===== config.mk =====
export PLATFORM = ihp-sg13g2
export DESIGN_NAME = red_region_frame_ctrl
export DESIGN_NICKNAME = d
export VERILOG_FILES = /design/src/rtl/red_track_pkg.sv /design/src/rtl/red_bbox_accum.sv /design/src/rtl/red_region_frame_ctrl.sv
export SDC_FILE = /design/constraint.sdc
export NUM_CORES = 1
export LEC_CHECK = 0
export ABC_AREA = 0
export ABC_CLOCK_PERIOD_IN_PS = 5700
export BUFFER_PORTS_ARGS = -buffer_cell sg13g2_buf_2
export CAP_MARGIN = 10
export CORE_MARGIN = 20
export CORE_UTILIZATION = 34
export CTS_BUF_LIST = sg13g2_buf_4 sg13g2_buf_8
export CTS_CLUSTER_DIAMETER = 30
export DETAILED_ROUTE_END_ITERATION = 7
export HOLD_SLACK_MARGIN = 0.15
export PLACE_DENSITY = 0.57
export SYNTH_ARGS = -nofsm -noshare
export SYNTH_HDL_FRONTEND = slang
export SYNTH_SLANG_ARGS = --single-unit
export TNS_END_PERCENT = 100

===== constraint.sdc =====
create_clock -name iCLK -period 5.7 [get_ports iCLK]
set_clock_uncertainty 0.15 [all_clocks]
set_input_delay 0.57 -clock iCLK [delete_from_list [all_inputs] [get_ports iCLK]]
set_output_delay 0.57 -clock iCLK [all_outputs]
set_load 0.01 [all_outputs]

===== src/rtl/red_track_pkg.sv =====
// Shared definitions for the red-region frame controller: default widths,
// controller state encoding and the saturating drop-counter increment.
package red_track_pkg;

   localparam int unsigned XW_DEF = 10;
   localparam int unsigned YW_DEF = 10;
   localparam int unsigned CW_DEF = 19;
   localparam int unsigned DROP_W = 8;

   typedef enum logic [1:0] {
      ST_IDLE   = 2'd0,
      ST_ACCUM  = 2'd1,
      ST_REPORT = 2'd2
   } state_t;

   function automatic logic [DROP_W-1:0] sat_inc_drop(input logic [DROP_W-1:0] v);
      return (v == '1) ? v : v + 1'b1;
   endfunction

endpackage


===== src/rtl/red_bbox_accum.sv =====
// Per-frame hit counter and bounding-box registers. The next-state values are
// exported so the controller can capture a result that includes the current pixel.
module red_bbox_accum
   import red_track_pkg::*;
#(
   parameter int unsigned XW = XW_DEF,
   parameter int unsigned YW = YW_DEF,
   parameter int unsigned CW = CW_DEF
) (
   input  logic          clk,
   input  logic          rst,
   input  logic          init,
   input  logic          hit,
   input  logic [XW-1:0] x,
   input  logic [YW-1:0] y,
   output logic [CW-1:0] count_nxt,
   output logic [XW-1:0] x_min_nxt,
   output logic [XW-1:0] x_max_nxt,
   output logic [YW-1:0] y_min_nxt,
   output logic [YW-1:0] y_max_nxt
);

   logic [CW-1:0] count_q;
   logic [XW-1:0] x_min_q;
   logic [XW-1:0] x_max_q;
   logic [YW-1:0] y_min_q;
   logic [YW-1:0] y_max_q;

   // init selects the empty-frame values as the base, so a pixel arriving on
   // the init cycle becomes the first member of the new frame.
   always_comb begin
      count_nxt = init ? '0 : count_q;
      x_min_nxt = init ? '1 : x_min_q;
      x_max_nxt = init ? '0 : x_max_q;
      y_min_nxt = init ? '1 : y_min_q;
      y_max_nxt = init ? '0 : y_max_q;
      if (hit) begin
         if (count_nxt != '1) count_nxt = count_nxt + 1'b1;
         if (x < x_min_nxt)   x_min_nxt = x;
         if (x > x_max_nxt)   x_max_nxt = x;
         if (y < y_min_nxt)   y_min_nxt = y;
         if (y > y_max_nxt)   y_max_nxt = y;
      end
   end

   always_ff @(posedge clk) begin
      if (rst) begin
         count_q <= '0;
         x_min_q <= '1;
         x_max_q <= '0;
         y_min_q <= '1;
         y_max_q <= '0;
      end else begin
         count_q <= count_nxt;
         x_min_q <= x_min_nxt;
         x_max_q <= x_max_nxt;
         y_min_q <= y_min_nxt;
         y_max_q <= y_max_nxt;
      end
   end

endmodule


===== src/rtl/red_region_frame_ctrl.sv =====
// Frame controller: sequences accumulation per frame, registers one result per
// frame behind a valid/ready handshake and counts frames lost to back-pressure.
module red_region_frame_ctrl
   import red_track_pkg::*;
#(
   parameter int unsigned XW = XW_DEF,
   parameter int unsigned YW = YW_DEF,
   parameter int unsigned CW = CW_DEF
) (
   input  logic              iCLK,
   input  logic              iRST,
   input  logic              iEN,
   input  logic              iSOF,
   input  logic              iEOF,
   input  logic              iDVAL,
   input  logic [XW-1:0]     iX,
   input  logic [YW-1:0]     iY,
   input  logic              iHIT,
   input  logic [CW-1:0]     iMIN_COUNT,
   output logic              oVALID,
   input  logic              iREADY,
   output logic              oFOUND,
   output logic [CW-1:0]     oCOUNT,
   output logic [XW-1:0]     oX_MIN,
   output logic [XW-1:0]     oX_MAX,
   output logic [YW-1:0]     oY_MIN,
   output logic [YW-1:0]     oY_MAX,
   output logic              oBUSY,
   output logic [DROP_W-1:0] oDROP_CNT
);

   state_t        state, state_nxt;
   logic [CW-1:0] min_q, min_eff, count_nxt;
   logic [XW-1:0] x_min_nxt, x_max_nxt;
   logic [YW-1:0] y_min_nxt, y_max_nxt;
   logic          accept, start_rep, restart, start, pix_hit, eof_cap, drop_inc, found_nxt;

   always_comb begin
      accept    = (state == ST_REPORT) & oVALID & iREADY;
      start_rep = accept & iSOF & iEN;
      restart   = (state == ST_ACCUM) & iSOF;
      start     = ((state == ST_IDLE) & iEN & iSOF) | start_rep | restart;
      pix_hit   = iDVAL & iHIT & (start | (state == ST_ACCUM));
      eof_cap   = iEOF & (start | (state == ST_ACCUM));
      drop_inc  = restart | ((state == ST_REPORT) & iSOF & ~accept);
      // A one-pixel frame compares against the minimum presented on its iSOF cycle.
      min_eff   = start ? iMIN_COUNT : min_q;
      found_nxt = (count_nxt >= min_eff);

      state_nxt = state;
      unique case (state)
         ST_IDLE:   if (start)   state_nxt = eof_cap ? ST_REPORT : ST_ACCUM;
         ST_ACCUM:  if (eof_cap) state_nxt = ST_REPORT;
         ST_REPORT: if (accept)  state_nxt = start ? (eof_cap ? ST_REPORT : ST_ACCUM) : ST_IDLE;
         default:                state_nxt = ST_IDLE;
      endcase
   end

   assign oBUSY = (state != ST_IDLE);

   red_bbox_accum #(.XW(XW), .YW(YW), .CW(CW)) u_accum (
      .clk       (iCLK),
      .rst       (iRST),
      .init      (start),
      .hit       (pix_hit),
      .x         (iX),
      .y         (iY),
      .count_nxt (count_nxt),
      .x_min_nxt (x_min_nxt),
      .x_max_nxt (x_max_nxt),
      .y_min_nxt (y_min_nxt),
      .y_max_nxt (y_max_nxt)
   );

   always_ff @(posedge iCLK) begin
      if (iRST) begin
         state     <= ST_IDLE;
         oVALID    <= 1'b0;
         oFOUND    <= 1'b0;
         oCOUNT    <= '0;
         oX_MIN    <= '0;
         oX_MAX    <= '0;
         oY_MIN    <= '0;
         oY_MAX    <= '0;
         oDROP_CNT <= '0;
         min_q     <= '0;
      end else begin
         state  <= state_nxt;
         oVALID <= (state_nxt == ST_REPORT);
         if (start) min_q <= iMIN_COUNT;
         if (eof_cap) begin
            oFOUND <= found_nxt;
            oCOUNT <= count_nxt;
            oX_MIN <= found_nxt ? x_min_nxt : '0;
            oX_MAX <= found_nxt ? x_max_nxt : '0;
            oY_MIN <= found_nxt ? y_min_nxt : '0;
            oY_MAX <= found_nxt ? y_max_nxt : '0;
         end
         if (drop_inc) oDROP_CNT <= sat_inc_drop(oDROP_CNT);
      end
   end

endmodule


==> impl_metrics.tcl, run 1 <==
set metrics [dict create \
    path_depth 13 \
    path_clk_slew_ps 30 \
    drt_iter0_drc 405 \
    grt_usage_pct 7.32 \
    drive_gt1_share_pct 11.8 \
    synth.avg_cell_area_um2 14.7 \
    viasPerCell 5.79 \
    finalSetupTns_ps 0 \
    clk_latency_ps 310 \
    clockRootBuffer "buf_8" \
    startpoint_type "flop" \
    drcViolationCount 0 \
    wl_per_cell_um 25.7 \
    power_density_nw_per_um2 128 \
    area_growth_pct 19.9 \
    path_class "reg2reg" \
    synthTopCellsByArea "dfrbpq_1 (43%), nand2_1 (6.0%), o21ai_1 (5.9%)" \
    finalCriticalPeriod_ps 3490 \
    vias 8566 \
    die_area_um2 68600 \
    antenna_cells 0 \
    synth_seq_cells 148 \
    cp_common_cell "buf_1" \
    reg2reg_slack_ps 2210 \
    ff2ff_path_depth 13 \
    first_pass_iters 4 \
    yosys.area.top_type "dfrbpq_1" \
    endpoint "oY_MIN[2]" \
    fanout_violations 1 \
    setup.worst_path.end_class "flop" \
    path_max_fanout 8 \
    grt-ovfl-total 0 \
    slew_headroom_pct 80.2 \
    timing.rr.start "u_accum.count_q[12]" \
    clock-sinks 148 \
    wl_um 38100 \
    ys_seq_area_share_pct 43.3 \
    muxShareOfSynthArea_pct 3.91 \
    rows 57 \
    cp_top_family "simple AND/OR/NAND/NOR gates" \
    first_global_vias 8873 \
    grt_pass1_wl_um 59500 \
    numCtsBuffers 49 \
    dieHeight_um 262 \
    initial_utilization_pct 35.1 \
    tap_cells 0 \
    fin_nets 1516 \
    cts_tree "built" \
    leakagePower_uw 1.79 \
    path_cells "nand4_1 > nor4_2 > and3_1 > o21ai_1 > a221oi_1 > xnor2_1 > nand4_1 > nor3_2 > a221oi_1 > buf_1 > buf_1 > buf_1 > o21ai_1" \
    synth_comb_area_leader "simple AND/OR/NAND/NOR gates" \
    crit_required_ps 5740 \
    multiInputGateArea_um2 8090 \
    synth.distinct_cells 39 \
    r2r-end "oY_MIN[2]" \
    grt_max_degree 17 \
    cts_setup_buffers 0 \
    worst_pin_slew_ps 497 \
    synth_compound_area_share_pct 15.6 \
    clk_path_buf_depth 3 \
    status "finished, violations left" \
    max_stage_delay_ps 470 \
    antenna_found_initial 0 \
    hold_violations 0 \
    synth_top_area_share_pct 43.3 \
    cp-startpoint "u_accum.count_q[12]" \
    ir_drop_mv 3.19 \
    crit_slowest_cell "nor4_2" \
    rsz0062_at_grt "no" \
    hold_path.class "reg2reg" \
    final-seq-area_um2 7250 \
    synth_xor_area_share_pct 1.91 \
    hpwl_um 29700 \
    drv_slew 0 \
    violations "fanout limit" \
    die_x_um 262 \
    gp_congestion 0.510 \
    finalPower_uw 2570 \
    syn_area_um2 16700 \
    fmax_mhz 286 \
    cp.arrival_ps 3530 \
    whs_ps 142 \
    synth-simple-area-share_pct 26.9 \
    path_buf_inv 3 \
    num_io_pins 117 \
    io_buffers 116 \
    core_um2 47700 \
    cts_max_level 5 \
    min_period_over_period_pct 61.3 \
    synthCells 1139 \
    yosys_warnings 1 \
    fillCellCount 3090 \
    setup_violations 0 \
    detail-route-antenna-nets 0 \
    maxCapViolations 0 \
    final_util_pct 42.1 \
]
==> Yosys cell counts <==
library cell and instances:
or3_1 4, tiehi 1, nor3_1 28, and4_1 4, nor4_1 11, xnor2_1 15
a21o_1 15, and2_1 51, a221oi_1 27, nand4_1 29, buf_2 15, buf_1 63
buf_8 8, nor2_1 118, xor2_1 7, nor4_2 1, dlygate4sd2_1 1, nand2_1 139
nor2b_1 17, or4_1 6, buf_16 4, a21oi_2 2, dfrbpq_1 148, nand3b_1 3
nor3_2 1, or2_1 20, nand3_1 38, mux2_2 1, nor2_2 2, o21ai_1 108
nand2b_1 33, and3_1 14, inv_1 51, a21oi_1 80, mux2_1 35, buf_4 9
a22oi_1 27, nand2_2 2, nor2b_2 1
==> sequential cells by signal, indices dropped and copies added (netlist names) <==
name,count
u_accum.count_q,19
u_accum.x_max_q,10
u_accum.y_min_q,10
oY_MAX,10
oVALID,1
state,1
oCOUNT,19
u_accum.x_min_q,10
u_accum.y_max_q,10
min_q,19
oX_MIN,10
oFOUND,1
oY_MIN,10
oX_MAX,10
oDROP_CNT,8
==> layer usage <==
metal / track usage [%] / up-vias / routed length, um
Metal1: - / 4529 / -
Metal2: 18.1 / 3851 / 20000
Metal3: 11.8 / 182 / 17000
Metal4: 0.0629 / 4 / 1030
Metal5: 0 / - / 26
==> where the power goes <==
group          internal [uW]  total [uW]  switching, uW
Combinational           57.4         167            109
Clock                    635         990            353
Sequential              1410        1420           8.62
Total                   2100        2570            471
==> final cells by class <==
| cell class | count | area share [%] |
|---|---|---|
| Sequential cell | 148 | 36.1 |
| Timing Repair Buffer | 232 | 10.7 |
| Tie cell | 148 | 5.35 |
| Inverter | 51 | 1.38 |
| Clock buffer | 49 | 5.76 |
| Multi-Input combinational cell | 839 | 40.3 |
| Clock inverter | 12 | 0.325 |
==> placed cells by master (no fill, tap or decap), types with 38 or more instances in the layout <==
cell type  count
buf_1         87
tiehi        148
a21oi_1       80
buf_2        116
nand2_1      139
and2_1        51
buf_8         49
dfrbpq_1     148
o21ai_1      108
nor2_1       118
inv_1         63
nand3_1       38
==> timing repair <==
action / in CTS / in global routing
hold buffers: 29 / 0
gates resized for setup: 0 / 0
endpoints found under the hold margin: 29 / 0
==> worst register-to-register path: stages (launching register included) <==
cell and delay, ps:
dfrbpq_1 220, nand4_1 370, nor4_2 470, and3_1 350
o21ai_1 110, a221oi_1 330, xnor2_1 180, nand4_1 80
nor3_2 50, a221oi_1 310, buf_1 250, buf_1 190
buf_1 210, o21ai_1 100
==> metrics by stage <==
| stage | std cells | instance area (um2) | setup WS [ps] |
|---|---|---|---|
| final | 1479 | 20100 | 2210 |
| after global placement | 1389 | 18400 | 2070 |
| after floorplan | 1286 | 17800 | 3160 |
| after global routing | 1479 | 20100 | 1890 |
| after CTS | 1479 | 20100 | 2190 |
| after detailed placement | 1389 | 18400 | 1990 |
==> cell families (layout without fill, tap and decap cells) <==
kind of cell / Yosys count / count (layout)
simple gates: 522 / 522
flops: 148 / 148
buf+inv: 151 / 344
mux: 36 / 36
other cells: 1 / 148
compound gates: 259 / 259
xor+xnor: 22 / 22
==> worst min-delay path by stage <==
stage,start,to,cells past startpoint
CTS,oY_MIN[2],oY_MIN[2],2
detailed placement,oX_MIN[6],oX_MIN[6],2
finish,oY_MIN[2],oY_MIN[2],2
global route,oX_MAX[8],oX_MAX[8],2
global placement,oX_MIN[2],oX_MIN[2],2
floorplan,min_q[0],min_q[0],2
Power figures use the tool's default switching activity.
==> inputs of run 2 (changes only) <==
--- a/config.mk
+++ b/config.mk
@@ -6,7 +6,7 @@
 export NUM_CORES = 1
 export LEC_CHECK = 0
 export ABC_AREA = 0
-export ABC_CLOCK_PERIOD_IN_PS = 5700
+export ABC_CLOCK_PERIOD_IN_PS = 3150
 export BUFFER_PORTS_ARGS = -buffer_cell sg13g2_buf_2
 export CAP_MARGIN = 10
 export CORE_MARGIN = 20
@@ -15,7 +15,7 @@
 export CTS_CLUSTER_DIAMETER = 30
 export DETAILED_ROUTE_END_ITERATION = 7
 export HOLD_SLACK_MARGIN = 0.15
-export PLACE_DENSITY = 0.57
+export PLACE_DENSITY = 0.58
 export SYNTH_ARGS = -nofsm -noshare
 export SYNTH_HDL_FRONTEND = slang
 export SYNTH_SLANG_ARGS = --single-unit
==> constraint.sdc (replaced) <==
create_clock -name iCLK -period 3.15 [get_ports iCLK]
set_clock_uncertainty 0.15 [all_clocks]
set_input_delay 0.315 -clock iCLK [delete_from_list [all_inputs] [get_ports iCLK]]
set_output_delay 0.315 -clock iCLK [all_outputs]
set_load 0.01 [all_outputs]
==> impl_metrics.tcl, run 2 (synthesized netlist as in run 1, its figures left out) <==
set metrics [dict create \
    min_period_over_period_pct 93.5 \
    dieHeight_um 262 \
    wl_um 38200 \
    drive_gt1_share_pct 12.5 \
    tap_cells 0 \
    clockRootBuffer "buf_8" \
    path_max_fanout 8 \
    drcViolationCount 0 \
    first_global_vias 9018 \
    status "finished, violations left" \
    multiInputGateArea_um2 8100 \
    first_pass_iters 5 \
    fillCellCount 3037 \
    drt_iter0_drc 434 \
    cts_max_level 5 \
    io_buffers 116 \
    setup.worst_path.end_class "flop" \
    worst_pin_slew_ps 517 \
    whs_ps 142 \
    vias 8745 \
    cp.arrival_ps 2960 \
    antenna_found_initial 0 \
    post-place-ws_ps 156 \
    numCtsBuffers 49 \
    hold_path.class "reg2reg" \
    final-seq-area_um2 7250 \
    setup_violations 0 \
    hold_violations 0 \
    num_io_pins 117 \
    maxCapViolations 0 \
    rsz0062_at_grt "no" \
    hpwl_um 29700 \
    clock-sinks 148 \
    final_cell_mix "dfrbpq_1 (148), tiehi (148), nand2_1 (139), buf_2 (127), nor2_1 (118)" \
    wl_per_cell_um 25.2 \
    path_class "in2reg" \
    power_density_nw_per_um2 227 \
    antenna_cells 0 \
    rows 57 \
    top_regs "min_q (19), oCOUNT (19), u_accum.count_q (19)" \
    initial_utilization_pct 35.1 \
    detail-route-antenna-nets 0 \
    clk_path_buf_depth 3 \
    fin_nets 1554 \
    core_um2 47700 \
    fmax_mhz 340 \
    slew_headroom_pct 79.4 \
    ir_drop_mv 5.52 \
    startpoint_type "primary input" \
    grt_pass1_wl_um 59600 \
    fin_ws_ps 205 \
    crit_required_ps 3170 \
    grt_usage_pct 7.33 \
    fanout_violations 1 \
    die_x_um 262 \
    grt-ovfl-total 0 \
    cts_tree "built" \
    finalCriticalPeriod_ps 2950 \
    cts_setup_buffers 0 \
    viasPerCell 5.76 \
    leakagePower_uw 1.78 \
    die_area_um2 68600 \
    grt_max_degree 17 \
    gp_congestion 0.504 \
    finalSetupTns_ps 0 \
    area_growth_pct 23.2 \
    path_clk_slew_ps 20 \
    violations "fanout limit" \
    clk_latency_ps 310 \
    drv_slew 0 \
]
-- run 2: routing by layer --
layer	vias up	wire [um]	GRT usage (%)
Metal3	184	17500	12.2
Metal4	2	856	0
Metal5	-	13	0
Metal2	3939	19800	17.6
Metal1	4620	-	-
-- run 2: timing repair --
item / in CTS / in global routing
hold endpoints to repair: 51 / 1
setup endpoints to repair: 0 / 38
gates resized for setup: 0 / 3
hold buffers: 51 / 1
-- run 2: cell type report --
cell class              instances  share of cell area (%)
clock buffers                  49                    5.61
inverters                      51                    1.35
multi-input cells             839                    39.3
clock inverters                12                   0.317
repair buffers                270                    13.1
flip-flops and latches        148                    35.2
tie cells                     148                    5.21
-- run 2: final timing paths --
path                       startpoint   endpoint  slack [ps]  cells past startpoint
setup / recovery               iREADY  oY_MIN[8]         200                     16
hold reg to reg             oY_MIN[8]  oY_MIN[8]         140                      2
hold / removal              oY_MIN[8]  oY_MIN[8]         140                      2
setup reg to reg  u_accum.count_q[10]  oY_MIN[8]         270                     13
-- run 2: through the flow --
| stage | instance area (um2) | util [%] | power [uW] | std cells |
|---|---|---|---|---|
| after floorplan | 17800 | - | 2800 | 1286 |
| after CTS | 20600 | 43.2 | 4710 | 1516 |
| after global placement | 18500 | 38.9 | 2890 | 1404 |
| final | 20600 | 43.2 | 4680 | 1517 |
| after detailed placement | 18500 | 38.9 | 2890 | 1404 |
| after global routing | 20600 | 43.2 | 4850 | 1517 |
-- run 2: power by group --
part | switching [uW] | total [uW] | internal [uW]
clock | 643 | 1790 | 1150
sequential | 15.0 | 2560 | 2550
combinational | 204 | 326 | 122
-- run 2: critical path: stages --
cell           delay [ps]
dlygate4sd3_1         360
buf_2                  80
nand2b_2              100
a221oi_1              220
buf_2                 170
buf_2                 130
and3_1                210
and2_2                170
a221oi_1               50
o21ai_1               180
nand4_1               160
a221oi_1              250
a221oi_1              190
buf_8                 140
buf_1                 130
o21ai_1               110
==> inputs of run 3 (changes only) <==
--- a/config.mk
+++ b/config.mk
@@ -18,5 +18,6 @@
 export PLACE_DENSITY = 0.58
 export SYNTH_ARGS = -nofsm -noshare
 export SYNTH_HDL_FRONTEND = slang
+export SYNTH_HIERARCHICAL = 1
 export SYNTH_SLANG_ARGS = --single-unit
 export TNS_END_PERCENT = 100
==> impl_metrics.tcl, run 3 <==
set metrics [dict create \
    status "finished, violations left" \
    violations "fanout limit" \
    synthCells 1276 \
    grt_usage_pct 7.07 \
    hold_path.class "reg2reg" \
    maxCapViolations 0 \
    final_cell_mix "tiehi (148), dfrbpq_1 (147), buf_1 (146), buf_2 (128), o21ai_1 (115)" \
    wl_per_cell_um 24.2 \
    synth_comb_area_leader "simple AND/OR/NAND/NOR gates" \
    path_class "reg2reg" \
    timing.rr.start "state[0]" \
    clock-sinks 148 \
    power_frac_clock_pct 38.1 \
    slew_headroom_pct 81.6 \
    stdcell_count 1684 \
    syn_area_um2 18700 \
    clk_latency_ps 300 \
    ir_drop_mv 4.29 \
    use_metal2_pct 16.1 \
    p_int_uw 3850 \
    busiest_layer "Metal2" \
    wl_um 40800 \
    grt_pass1_wl_um 63700 \
    yosys_warnings 4 \
    fin_nets 1721 \
    power_frac_comb_pct 7.8 \
    synth_seq_cells 148 \
    clockRootBuffer "buf_8" \
    first_global_vias 9993 \
    io_buffers 116 \
    leakagePower_uw 2.06 \
    num_io_pins 117 \
    cp.arrival_ps 2940 \
    synthTopCellsByCount "dfrbpq_1 (148), o21ai_1 (115), nand3_1 (112), nand2_1 (97), nor2_1 (83)" \
    crit_required_ps 3170 \
    layout_commonest_cell "tiehi" \
    die_x_um 274 \
    tap_cells 0 \
    synthTopCellsByArea "dfrbpq_1 (39%), o21ai_1 (5.6%), nand3_1 (5.4%)" \
    numCtsBuffers 49 \
    synth.distinct_cells 40 \
    clk_path_buf_depth 3 \
    ys_seq_area_share_pct 38.8 \
    setup.worst_path.end_class "flop" \
    drive_gt1_share_pct 13.1 \
    rows 61 \
    yosysMostFrequentCell "dfrbpq_1" \
    final-seq-area_um2 7250 \
    finalPower_uw 4740 \
    min_period_over_period_pct 92.8 \
    final_util_pct 41.4 \
    vias 9488 \
    path_clk_slew_ps 30 \
    use_metal3_pct 12.5 \
    antenna_found_initial 0 \
    finalSetupTns_ps 0 \
    synth-simple-area-share_pct 30.9 \
    die_area_um2 75200 \
    fanout_violations 1 \
    viasPerCell 5.63 \
    initial_utilization_pct 34.6 \
    area_growth_pct 19.5 \
    synth_top_area_share_pct 38.8 \
    cp-startpoint "state[0]" \
    startpoint_type "flop" \
    top_regs "min_q (19), oCOUNT (19), u_accum/count_q (19)" \
    p_sw_uw 889 \
    hpwl_um 32200 \
    synth_compound_area_share_pct 13.0 \
    first_pass_iters 5 \
    fmax_mhz 342 \
    muxShareOfSynthArea_pct 5.18 \
    synthFlopType "dfrbpq_1" \
    grt-ovfl-total 0 \
    path_max_fanout 8 \
    dp.cells 1594 \
    grt_max_degree 17 \
    multiInputGateArea_um2 9650 \
    cts_tree "built" \
    antenna_cells 0 \
    drcViolationCount 0 \
    yosys.area.top_type "dfrbpq_1" \
    hold_violations 0 \
    finalCriticalPeriod_ps 2920 \
    cts_max_level 5 \
    drv_slew 0 \
    seqPwrFrac_pct 54.0 \
    detail-route-antenna-nets 0 \
    drt_iter0_drc 361 \
    swShare_pct 18.7 \
    synth_xor_area_share_pct 2.41 \
    worst_pin_slew_ps 462 \
    core_um2 53900 \
    synth.avg_cell_area_um2 14.6 \
    worstHoldStart "oCOUNT[14]" \
    dieHeight_um 274 \
    gp_congestion 0.529 \
    setup_violations 0 \
    grtUsagemetal4_pct 0 \
    whs_ps 151 \
    power_density_nw_per_um2 213 \
    fillCellCount 3478 \
]
run 3: layer usage:
layer	vias up	wire, um
Metal3	102	19600
Metal2	4285	20600
Metal4	0	598
Metal1	5101	-
Metal5	-	0
run 3: path summary, 6_finish.rpt:
kind / to / slack (ps) / cells after the start
min reg2reg: oCOUNT[14] / 150 / 2
max: oY_MIN[3] / 230 / 24
min: oCOUNT[14] / 150 / 2
max reg2reg: oY_MIN[3] / 230 / 24
run 3: critical path, stage by stage, from the launching register on:
cell      delay, ps
dfrbpq_2        200
nand2b_2        110
a21o_2          180
inv_16           40
nand2b_2        120
nor2_2           70
nand4_1         150
buf_1           130
or2_1           140
buf_4           110
o21ai_1          40
buf_2           120
buf_1            90
nor2b_1         100
nor3_1           50
mux2_1          120
o21ai_1          80
nor4_2          100
nor4_2          120
a221oi_1         60
buf_2           120
buf_8            90
buf_2           100
o21ai_1         100
nand3_1          90
run 3: stage by stage:
stage	area [um2]	worst slack, ps
2_1_floorplan	19700	89.3
3_3_place_gp	20600	5.57
3_5_place_dp	20600	-134
4_1_cts	22200	51.4
5_1_grt	22300	-15.2
6_report	22300	227
run 3: power by group through the flow:
stage,registers (uW),clock network [uW],logic [uW]
floorplan,2580,0,277
global placement,2580,0,350
detailed placement,2580,0,353
CTS,2560,1830,368
global route,2560,1920,414
finish,2560,1810,372
run 3: logic make-up (layout without fill, tap and decap cells):
kind of cell | Yosys count | after routing
muxes | 53 | 53
xor gates and xnor gates | 31 | 31
other | 2 | 148
buffers and inverters | 161 | 423
and+or+nand+nor | 634 | 634
DFF | 148 | 148
AOI/OAI and AO/OA | 247 | 247
run 3: cell type report:
cell class | count | area share (%)
Multi-Input combinational cell | 965 | 43.3
Inverter | 56 | 1.51
Clock inverter | 12 | 0.293
Clock buffer | 49 | 5.18
Timing Repair Buffer | 306 | 12.4
Tie cell | 148 | 4.82
Sequential cell | 148 | 32.5
run 3: timing repair:
item | 4_1_cts | 5_1_grt
resized for setup | 0 | 14
hold endpoints to repair | 16 | 0
setup buffers | 2 | 10
pin swaps | 1 | 19
endpoints found under the setup margin | 28 | 41
hold buffers | 17 | 0
